`src/rtl/interrupt_controller.sv`:
```
// Interrupt controller: synchronises the raw request lines, latches rising
// edges as pending, applies a software mask and runs a non-nesting
// request/acknowledge/return handshake with the CPU core.
//
// state      | meaning
// -----------+-----------------------------------------------------------
// ST_IDLE    | no interrupt in service; int_req follows pending & mask
// ST_SERVICE | CPU is running the handler of line int_id; waits for int_ret

module interrupt_controller #(
  parameter int               N_IRQ         = 8,
  parameter int               SYNC_STAGES   = 2,
  parameter int               PC_W          = 10,
  parameter logic [PC_W-1:0]  VECTOR_BASE   = 10'h3C0,
  parameter int               VECTOR_STRIDE = 4,
  parameter logic [N_IRQ-1:0] RESET_MASK    = 8'h00
) (
  input  logic             clk,
  input  logic             reset,
  input  logic [N_IRQ-1:0] interruptions,
  input  logic             mask_we,
  input  logic [N_IRQ-1:0] mask_in,
  input  logic             int_ack,
  input  logic             int_ret,
  output logic             int_req,
  output logic [PC_W-1:0]  int_vector,
  output logic             int_active,
  output logic [2:0]       int_id,
  output logic [N_IRQ-1:0] pending,
  output logic [N_IRQ-1:0] mask
);

  typedef enum logic {
    ST_IDLE,
    ST_SERVICE
  } state_t;

  state_t           state;
  logic [N_IRQ-1:0] sync_q [SYNC_STAGES];
  logic [N_IRQ-1:0] hist_q;
  logic [N_IRQ-1:0] edge_vec;
  logic [N_IRQ-1:0] req_vec;
  logic [N_IRQ-1:0] clr_vec;
  logic [2:0]       winner;
  logic [2:0]       vec_sel;
  logic             ack_take;

  // Synchroniser chain per line plus one history flop for edge detection.
  always_ff @(posedge clk or posedge reset) begin
    if (reset) begin
      for (int s = 0; s < SYNC_STAGES; s++) sync_q[s] <= '0;
      hist_q <= '0;
    end else begin
      sync_q[0] <= interruptions;
      for (int s = 1; s < SYNC_STAGES; s++) sync_q[s] <= sync_q[s-1];
      hist_q <= sync_q[SYNC_STAGES-1];
    end
  end

  assign edge_vec = sync_q[SYNC_STAGES-1] & ~hist_q;
  assign req_vec  = pending & mask;

  // Lowest-index enabled pending line wins; defaults to 0 when none.
  always_comb begin
    winner = '0;
    for (int i = N_IRQ - 1; i >= 0; i--) begin
      if (req_vec[i]) winner = 3'(i);
    end
  end

  assign int_req    = (state == ST_IDLE) && (|req_vec);
  assign int_active = (state == ST_SERVICE);
  assign ack_take   = int_ack && int_req;
  assign clr_vec    = ack_take ? (N_IRQ'(1) << winner) : '0;

  // Vector tracks the winner while idle and is frozen on int_id in service.
  always_comb begin
    vec_sel    = (state == ST_SERVICE) ? int_id : winner;
    int_vector = VECTOR_BASE + PC_W'(vec_sel) * PC_W'(VECTOR_STRIDE);
  end

  // Handshake FSM with pending and mask registers; a new edge overrides the
  // ack clear so a re-trigger during the ack cycle is not lost.
  always_ff @(posedge clk or posedge reset) begin
    if (reset) begin
      state   <= ST_IDLE;
      pending <= '0;
      mask    <= RESET_MASK;
      int_id  <= '0;
    end else begin
      pending <= (pending & ~clr_vec) | edge_vec;
      if (mask_we) mask <= mask_in;
      case (state)
        ST_IDLE: begin
          if (ack_take) begin
            int_id <= winner;
            state  <= ST_SERVICE;
          end
        end
        ST_SERVICE: begin
          if (int_ret) state <= ST_IDLE;
        end
        default: state <= ST_IDLE;
      endcase
    end
  end

endmodule

```
`config.mk`:
```
export PLATFORM = ihp-sg13g2
export DESIGN_NAME = interrupt_controller
export DESIGN_NICKNAME = d
export VERILOG_FILES = /design/src/rtl/interrupt_controller.sv
export SDC_FILE = /design/constraint.sdc
export NUM_CORES = 1
export LEC_CHECK = 0
export ABC_AREA = 1
export BUFFER_PORTS_ARGS = -buffer_cell sg13g2_buf_2
export CAP_MARGIN = 20
export CORE_MARGIN = 22
export CORE_UTILIZATION = 25
export CTS_BUF_LIST = sg13g2_buf_8 sg13g2_buf_16
export CTS_CLUSTER_SIZE = 5
export DETAILED_ROUTE_END_ITERATION = 7
export GPL_TIMING_DRIVEN = 0
export PLACE_DENSITY = 0.46
export RECOVER_POWER = 25
export REMOVE_ABC_BUFFERS = 1
export SYNTH_ARGS = -nofsm -noshare
export SYNTH_HDL_FRONTEND = slang
export SYNTH_SLANG_ARGS = --single-unit
```
`constraint.sdc`:
```
create_clock -name clk -period 3.4 [get_ports clk]
set_clock_uncertainty 0.2 [all_clocks]
set_input_delay 0.34 -clock clk [delete_from_list [all_inputs] [get_ports clk]]
set_output_delay 0.34 -clock clk [all_outputs]
set_load 0.02 [all_outputs]
```
* Word-level counts from Yosys, hierarchy flattened *
Cells that the tools add are included.

operators by class
  muxes and demuxes = 13
  add/subtract/negate cells = 1
  bitwise logic cells = 7
  shift-type cells = 1
  reductions and logical operators = 4

operators by type and width
  cell                                              number
  two-way mux 3 bit                                 9
  AND 8 bit                                         3
  inverter 8 bit                                    2
  adder 7 x 6 -> 8 bit (first input constant)       1
  two-way mux 8 bit                                 1
  OR 8 bit                                          1
  OR reduction 8 bit                                1
  << shifter 1 x 3 -> 8 bit (first input constant)  1
  logical AND 1 bit                                 2
  two-way mux 1 bit                                 2
  case mux 1 bit (2 select lines)                   1
  AND reduction 2 bit                               1
  inverter 1 bit                                    1

word-level totals
  bits of input ports = 21
  logic and storage cells = 33
  register bits = 44
  output and inout port bits = 31

* Logic depth before layout (Yosys ltp) *
Gate-level depths: netlist of run 1.

  word-level depth = 14
  mapped depth = 12
  mapped depth without buffers = 12

* Worst setup path before layout of run 1 *
OpenSTA, ideal clock, no wires.

  path type = register to output
  start = reg mask[7]
  end = out int_vector[2]
  required time = 2.860 ns
  arrival = 0.884 ns
  stages on the path, launching flop included = 11
  slack = 1.976 ns
  buffers on the path = 0
  path through = dfrbpq_1 nand2_2 inv_1 nand2_1 nand2_1 nand2_1 nand2_1 nand2_1 nand2_1 nand2_1 a21oi_1

on the way
  cells in the longest elaborated chain, start to end = 11

ends and longest elaborated chain
  element                         RTL line  source
  start, declared                 30        output logic [N_IRQ-1:0] mask
  start signal, assigned          92        if (mask_we) mask <= mask_in;
  AND 8 bit                       61        assign req_vec = pending & mask;
  two-way mux 3 bit (8 in a row)  67        if (req_vec[i]) winner = 3'(i);
  two-way mux 3 bit               78        vec_sel = (state == ST_SERVICE) ? int_id : winner;
  adder 7 x 6 -> 8 bit            79        int_vector = VECTOR_BASE + PC_W'(vec_sel) * PC_W'(VECTOR_STRIDE);
  end, declared                   26        output logic [PC_W-1:0] int_vector,

No other way between the ends.

* Worst setup path after layout of run 1 *
Ends and elaborated chain as after synthesis.

==> impl_metrics.ini, run 1 <==
[clocking]
tritoncts = built
cts_inserted_buffers = 9
clock_latency_ps = 170
path_clk_slew_ps = 30
cts_setup_buffers = 0
cts_max_level = 3
clock_path_buffers = 2
cts_resized = 0
clockRootBuffer = buf_8
cts.sinks = 44
cts_hold_buf = 8

[die]
die_area_sq_mm = 0.0239
die_y_microns = 155
ios = 52
num_rows = 29
initial_utilization_pct = 25.3
core_area_sq_mm = 0.0121
die_x_microns = 155
taps = 0

[timing]
slew_headroom_pct = 87.5
finalCriticalPeriod_ps = 1700
max_freq_ghz = 0.590
drv_fanout = 0
finalHoldViolCount = 0
worst_slew_pin_slew_ps = 314
grt_setup_unrepaired = no
setup_violations = 0
fin_tns_setup_ps = 0
finalCritPeriodShare_pct = 49.9
maxSlewViolCount = 0

[finish]
syn_to_final_growth_pct = 26.1
layout.cells.most_common = dfrbpq_1
diodes = 0
final_nets = 231
layout_common_cells = 44 x dfrbpq_1, 43 x buf_2, 25 x nand2_1
drive_gt1_share_pct = 33.5

[synthesis]
yosysWarnings = 1
syn_area_sq_mm = 0.00306
yosysSeqAreaShare_pct = 70.4
ys.flop_type = dfrbpq_1
synth_cell_types = 19
syn_inst = 143
syn_avg_cell_area_sq_um = 21.4
ys_ff_latch = 44

[power]
ir_worst_vdd_mv = 5.05
combPwrFrac_pct = 13.5
cellLeakagePower_nw = 533
clockPowerShare_pct = 26.0
switching_power_uw = 251
p_sw_share_pct = 20.0
total_power_mw = 1.26
p_seq_share_pct = 60.4
cellPowerDensity_mw_per_mm2 = 325
internal_power_mw = 1.00

[hold_path]
holdCritPathClass = register to register
whs_endpoint = hist_q[7]
min-delay-start = sync_q[7]
whs_path_depth = 0

[setup_path]
reg2reg_depth = 9
rr_startpoint = pending[6]
crit_required_ps = 2860
end_kind = primary output
worstReg2RegEnd = pending[4]
criticalPathCategory = register to primary output
cp_max_fo = 4
arrival_ps = 1160
worst_setup_path_start_kind = register
rrSetupSlack_ps = 2090

[status]
status = finished, final reports clean

[flow_run]
drv_cap = 0

[drt]
drtAntennaViolNets = 0
viasPerCell = 5.09
dr.first_iter.drc_count = 39
drcViolationCount = 0
vias = 1079
first_pass_iters = 4
wirelength_microns = 5550
wl_per_cell_microns = 26.2

[place]
port_buffers = 44
dpl.hpwl_microns = 4300
place_congestion = 0.513

[grt]
antenna_found_initial = 0
grt_max_degree = 9
grt_usage_pct = 3.29
grt-ovfl-total = 0
grt_pass1_vias = 1191
grt_pass1_wl_microns = 8240
[synthesized netlist by cell type (3+ instances only)]
cell,instances,area (sq um)
a21oi_1,4,36.3
nor2_1,3,21.8
nand2_2,12,131
nand3_1,4,36.3
dfrbpq_1,44,2160
inv_1,10,54.4
nor2_2,3,32.7
mux2_1,7,127
nand2b_1,6,54.4
buf_1,8,58.1
o21ai_1,10,90.7
nand2_1,25,181
[final cells by class]
cell class              count  area, sq um
fillers                   819         8240
flip-flops and latches     44         2160
multi-input cells          78          771
repair buffers             59          588
clock buffers               9          212
inverters                  11         61.7
tie cells                   7         50.8
clock inverters             4         21.8
[stage by stage]
stage / instances / utilization [%] / hold slack [ps] / area [sq um] / setup slack (ps)
2_1_floorplan: 140 / - / -16.4 / 3040 / 1880
3_3_place_gp: 184 / 28.4 / -16.2 / 3440 / 1490
3_5_place_dp: 190 / 28.8 / -15.8 / 3480 / 1730
4_1_cts: 211 / 31.8 / 0.847 / 3850 / 1680
5_1_grt: 212 / 31.9 / 9.91 / 3860 / 1560
6_report: 212 / 31.9 / 4.00 / 3860 / 1700
[worst max path at each step]
| stage | startpoint | to | slack (ps) |
|---|---|---|---|
| 2_1_floorplan | reset | hist_q[0] | 1880 |
| 3_3_place_gp | reset | int_id[0] | 1490 |
| 3_5_place_dp | reset | sync_q[11] | 1730 |
| 4_1_cts | mask[7] | int_vector[2] | 1680 |
| 5_1_grt | mask[7] | int_vector[2] | 1560 |
| 6_report | mask[7] | int_vector[2] | 1700 |
[cell families after synthesis]
group                  share of synthesized area [%]
flip-flops                                      70.4
AND/OR/NAND/NOR                                 15.4
multiplexers                                    4.80
buffers and inverters                           3.91
AO/OA/AOI/OAI                                   5.04
other                                          0.474
[critical path, stage by stage, from the launching register on]
cell and delay, ps:
dfrbpq_1 210, nand2_2 70, inv_1 40, nand2_1 50, nand2_1 40, nand2_1 70
nand2_1 40, nand2_1 100, nand2_1 50, nand2_1 110, a21oi_1 100, buf_2 110
[power by group through the flow]
stage / Sequential [mW] / Combinational (mW) / Clock (mW)
floorplan: 0.782 / 0.0795 / 0
global placement: 0.766 / 0.164 / 0
detailed placement: 0.765 / 0.168 / 0
CTS: 0.760 / 0.174 / 0.339
global route: 0.763 / 0.188 / 0.358
finish: 0.759 / 0.170 / 0.327
[state kept, by name, indices dropped and copies added (netlist names)]
| signal | count |
|---|---|
| sync_q | 16 |
| hist_q | 8 |
| pending | 8 |
| int_id | 3 |
| mask | 8 |
| int_active | 1 |
[metal layers]
layer	vias up	global-route usage, %	wire, microns
Metal5	-	0	0
Metal4	0	0	0
Metal3	0	5.57	2630
Metal2	464	7.85	2930
Metal1	615	-	-
No activity file was read; power rests on OpenSTA's default activity.
==> run 2, diff against run 1 <==
--- a/config.mk
+++ b/config.mk
@@ -14,7 +14,7 @@
 export CTS_CLUSTER_SIZE = 5
 export DETAILED_ROUTE_END_ITERATION = 7
 export GPL_TIMING_DRIVEN = 0
-export PLACE_DENSITY = 0.46
+export PLACE_DENSITY = 0.47
 export RECOVER_POWER = 25
 export REMOVE_ABC_BUFFERS = 1
 export SYNTH_ARGS = -nofsm -noshare
==> constraint.sdc (replaced) <==
create_clock -name clk -period 1.4 [get_ports clk]
set_clock_uncertainty 0.2 [all_clocks]
set_input_delay 0.14 -clock clk [delete_from_list [all_inputs] [get_ports clk]]
set_output_delay 0.14 -clock clk [all_outputs]
set_load 0.02 [all_outputs]
==> impl_metrics.ini, run 2 (same netlist as run 1, synthesis figures left out) <==
[status]
status = finished, final reports clean

[place]
dp.cells = 190
pre_cts_ws_ps = -27.7
place_congestion = 0.513
dpl.hpwl_microns = 4230
port_buffers = 44

[setup_path]
rr_startpoint = mask[1]
rrSetupSlack_ps = 140
end_kind = primary output
arrival_ps = 980
crit_top_cell = nand2_2
worst_setup_path_start_kind = register
criticalPathCategory = register to primary output
cp_max_fo = 3
max_stage_delay_ps = 190
crit_path_end = int_vector[2]
path_cells = nand2_2, inv_1, nand2_2, nand2_2, nand2_2, nand2_1, nand2_2, nand2_2, nand2_2, a21oi_2, buf_8
crit_required_ps = 1060
reg2reg_depth = 9
worstSetupStartpoint = pending[7]
crit_path_top_delay_cell = dfrbpq_2
worstReg2RegEnd = pending[4]

[clocking]
clockRootBuffer = buf_8
clock_path_buffers = 2
cts.sinks = 44
clock_latency_ps = 170
path_clk_slew_ps = 30
cts_inserted_buffers = 9
tritoncts = built
cts_max_level = 3

[die]
die_y_microns = 155
num_rows = 29
initial_utilization_pct = 25.3
taps = 0
ios = 52
core_area_sq_mm = 0.0121
die_x_microns = 155
die_area_sq_mm = 0.0239

[finish]
stdcell_count = 236
drive_gt1_share_pct = 35.2
syn_to_final_growth_pct = 38.4
final_nets = 255
layout.cells.most_common = buf_2
register_area_sq_mm = 0.00216
fillers = 780
diodes = 0
layout_common_cells = 43 x buf_2, 42 x dfrbpq_1, 25 x dlygate4sd3_1
largest_reg_flops = 16
largest-register = sync_q
utilization_pct = 35.0
multi_input_area_sq_um = 807

[grt]
grt-ovfl-total = 0
grt_max_degree = 9
grt_pass1_wl_microns = 8550
grt_usage_pct = 3.47
antenna_found_initial = 0
grt_pass1_vias = 1244

[timing]
slew_headroom_pct = 89.9
drv_fanout = 0
fin_tns_setup_ps = 0
max_freq_ghz = 0.758
maxSlewViolCount = 0
finalHoldViolCount = 0
worst_slew_pin_slew_ps = 252
finalCriticalPeriod_ps = 1320
setup_violations = 0
finalCritPeriodShare_pct = 94.3
worst_slack_ps = 80.4

[drt]
wl_per_cell_microns = 24.3
wl_metal4_microns = 13
wl_metal3_microns = 2630
first_pass_iters = 3
dr.first_iter.drc_count = 30
metal2_length_microns = 3100
viasPerCell = 4.86
vias = 1148
wirelength_microns = 5740
drcViolationCount = 0
drtAntennaViolNets = 0

[power]
cellLeakagePower_nw = 521
ir_worst_vdd_mv = 6.02
total_power_mw = 3.14
cellPowerDensity_mw_per_mm2 = 740

[hold_path]
holdCritPathClass = register to register

[flow_run]
drv_cap = 0
[run 2: changes by cell type in the layout (fill, tap and decap cells not counted), sizes merged]
cell | previous run | this run
dlygate4sd3 | 9 | 25
buf | 59 | 67
[run 2: stage by stage]
step	area [sq um]	hold WS (ps)
3_3_place_gp	3440	-16.2
5_1_grt	4240	5.43
4_1_cts	4140	3.73
2_1_floorplan	3040	-27.8
6_report	4240	3.35
3_5_place_dp	3480	-15.8
[run 2: power breakdown]
| group | switching (mW) | internal [mW] | total, mW |
|---|---|---|---|
| clock | 0.318 | 0.480 | 0.799 |
| combinational | 0.269 | 0.223 | 0.492 |
| sequential | 0.0504 | 1.79 | 1.85 |
| total | 0.638 | 2.50 | 3.14 |
[run 2: final cells by class]
type,count,area share [%]
sequential,44,51.0
inverter,11,1.46
multi-input combinational,78,19.1
tie,7,1.20
clock inverter,4,0.514
clock buffer,9,5.01
timing repair buffer,83,21.8
[run 2: per-layer routing]
metal	GRT usage (%)	part of all wire, %	up-vias
Metal1	-	-	664
Metal3	5.58	46	3
Metal5	0	0	-
Metal4	0	0.23	0
Metal2	8.67	54	481
[run 2: worst min path at each step]
stage	startpoint	slack, ps	cells past startpoint	end
finish	sync_q[6]	3	0	hist_q[6]
global route	sync_q[3]	5	0	hist_q[3]
floorplan	interruptions[2]	-30	0	sync_q[10]
global placement	sync_q[10]	-20	0	sync_q[2]
detailed placement	sync_q[13]	-20	0	sync_q[5]
CTS	sync_q[3]	4	0	hist_q[3]
[run 2: repair_timing]
item,4_1_cts,5_1_grt
gates resized for setup,4,8
setup buffers,1,7
pin swaps,0,2
hold buffers,25,0
hold endpoints to repair,25,0
setup endpoints to repair,1,5
[run 2: worst max-delay path: cells and delay by family, from the launching register on]
kind,cells,cell delay [ps]
and+or+nand+nor,8,390
DFF,1,190
buffers and inverters,2,140
AOI/OAI and AO/OA,1,90
==> run 3, diff against run 2 <==
--- a/config.mk
+++ b/config.mk
@@ -8,6 +8,7 @@
 export ABC_AREA = 1
 export BUFFER_PORTS_ARGS = -buffer_cell sg13g2_buf_2
 export CAP_MARGIN = 20
+export CORE_ASPECT_RATIO = 0.7
 export CORE_MARGIN = 22
 export CORE_UTILIZATION = 25
 export CTS_BUF_LIST = sg13g2_buf_8 sg13g2_buf_16
==> impl_metrics.ini, run 3 (same netlist as run 1, synthesis figures left out) <==
[setup_path]
criticalPathCategory = register to primary output
reg2reg_depth = 10
crit_top_cell = nand2_2
rrSetupSlack_ps = 140
crit_required_ps = 1060
worst_setup_path_start_kind = register
worstReg2RegEnd = pending[5]
rr_startpoint = pending[7]
arrival_ps = 990
end_kind = primary output
crit_path_top_delay_cell = dfrbpq_2
max_stage_delay_ps = 190
cp_max_fo = 3
path_cells = nand2_2, inv_1, nand2_2, nand2_2, nand2_2, nand2_1, nand2_2, nand2_2, nand2_2, a21oi_2, buf_8

[place]
dpl.hpwl_microns = 4370
pre_cts_ws_ps = 66.5
place_congestion = 0.519
port_buffers = 44

[grt]
grt_usage_pct = 3.58
grt_max_degree = 9
grt-ovfl-total = 0
grt_pass1_vias = 1418
grt_pass1_wl_microns = 9020
antenna_found_initial = 0

[timing]
finalCritPeriodShare_pct = 95.1
drv_fanout = 0
finalCriticalPeriod_ps = 1330
finalHoldViolCount = 0
worst_slew_pin_slew_ps = 243
setup_violations = 0
slew_headroom_pct = 90.3
max_freq_ghz = 0.751
maxSlewViolCount = 0
worst_slack_ps = 69.0

[hold_path]
holdCritPathClass = register to register
min-delay-start = sync_q[12]
whs_endpoint = sync_q[4]
whs_path_depth = 0

[drt]
metal2_length_microns = 2970
drtAntennaViolNets = 0
drcViolationCount = 0
viasPerCell = 4.92
wl_metal4_microns = 27
wl_per_cell_microns = 24.1
first_pass_iters = 4
wl_metal3_microns = 2770
dr.first_iter.drc_count = 44
vias = 1175
wirelength_microns = 5770

[finish]
diodes = 0
syn_to_final_growth_pct = 38.8
layout.cells.most_common = buf_2
drive_gt1_share_pct = 34.7
largest-register = sync_q
utilization_pct = 35.5
final_nets = 258
layout_common_cells = 43 x buf_2, 42 x dfrbpq_1, 24 x dlygate4sd3_1
largest_reg_flops = 16

[power]
ir_worst_vdd_mv = 5.24
cellLeakagePower_nw = 511
cellPowerDensity_mw_per_mm2 = 742

[die]
die_y_microns = 137
num_rows = 24
die_area_sq_mm = 0.0241
taps = 0
ios = 52
initial_utilization_pct = 25.6
die_x_microns = 176
core_area_sq_mm = 0.0120

[clocking]
path_clk_slew_ps = 30
cts_max_level = 3
clock_latency_ps = 170
clock_path_buffers = 2
cts_inserted_buffers = 9
clockRootBuffer = buf_8
tritoncts = built
cts.sinks = 44

[status]
status = finished, final reports clean

[flow_run]
drv_cap = 0
run 3: cell count changes in the layout (fill, tap and decap cells not counted), sizes merged:
cell | before | now
dlygate4sd3 | 25 | 24
buf | 67 | 71
run 3: worst max path at each step:
stage               endpoint  startpoint  cells past startpoint  slack (ps)
6_report       int_vector[2]  pending[7]                     11          70
5_1_grt        int_vector[2]  pending[7]                     11          -9
4_1_cts        int_vector[2]     mask[7]                     11          10
3_5_place_dp   int_vector[2]     mask[7]                     11          70
3_3_place_gp      int_active       reset                      2        -330
2_1_floorplan      hist_q[0]       reset                      1          80
run 3: critical path, delay by kind of cell, from the launching register on:
family,cells,cell delay [ps]
and+or+nand+nor,8,410
AOI/OAI and AO/OA,1,90
DFF,1,190
buffers and inverters,2,130
run 3: final cells by class:
class / instances / area [sq um]
fill: 776 / 7730
sequential: 44 / 2160
timing repair buffer: 86 / 936
multi-input combinational: 78 / 807
clock buffer: 9 / 212
inverter: 11 / 61.7
tie: 7 / 50.8
clock inverter: 4 / 21.8
run 3: timing repair:
action / in CTS / in global routing
setup buffers: 1 / 9
gates resized for setup: 5 / 7
setup endpoints to repair: 1 / 9
hold buffers: 24 / 0
pin swaps: 0 / 3
hold endpoints to repair: 24 / 0
run 3: report_power, final:
group          internal (mW)  switching, mW
clock network          0.481          0.328
logic                  0.224          0.271
registers               1.79         0.0518
total                   2.50          0.651
run 3: routing by layer:
| metal | up-vias | share of wire (%) | track usage (%) |
|---|---|---|---|
| Metal1 | 665 | - | - |
| Metal2 | 504 | 51 | 8.07 |
| Metal5 | - | 0 | 0 |
| Metal4 | 0 | 0.47 | 0 |
| Metal3 | 6 | 48 | 6.44 |
run 3: per-stage QoR:
stage / power, mW / instances / cell area [sq um] / hold WS (ps) / setup TNS [ps]
floorplan: 2.09 / 140 / 3040 / -27.8 / 0
global placement: 2.26 / 184 / 3440 / -14.3 / -14210
detailed placement: 2.26 / 192 / 3500 / -15.8 / 0
CTS: 3.14 / 230 / 4150 / 2.54 / 0
global route: 3.28 / 239 / 4250 / 6.11 / -11.6
finish: 3.15 / 239 / 4250 / 0.902 / 0
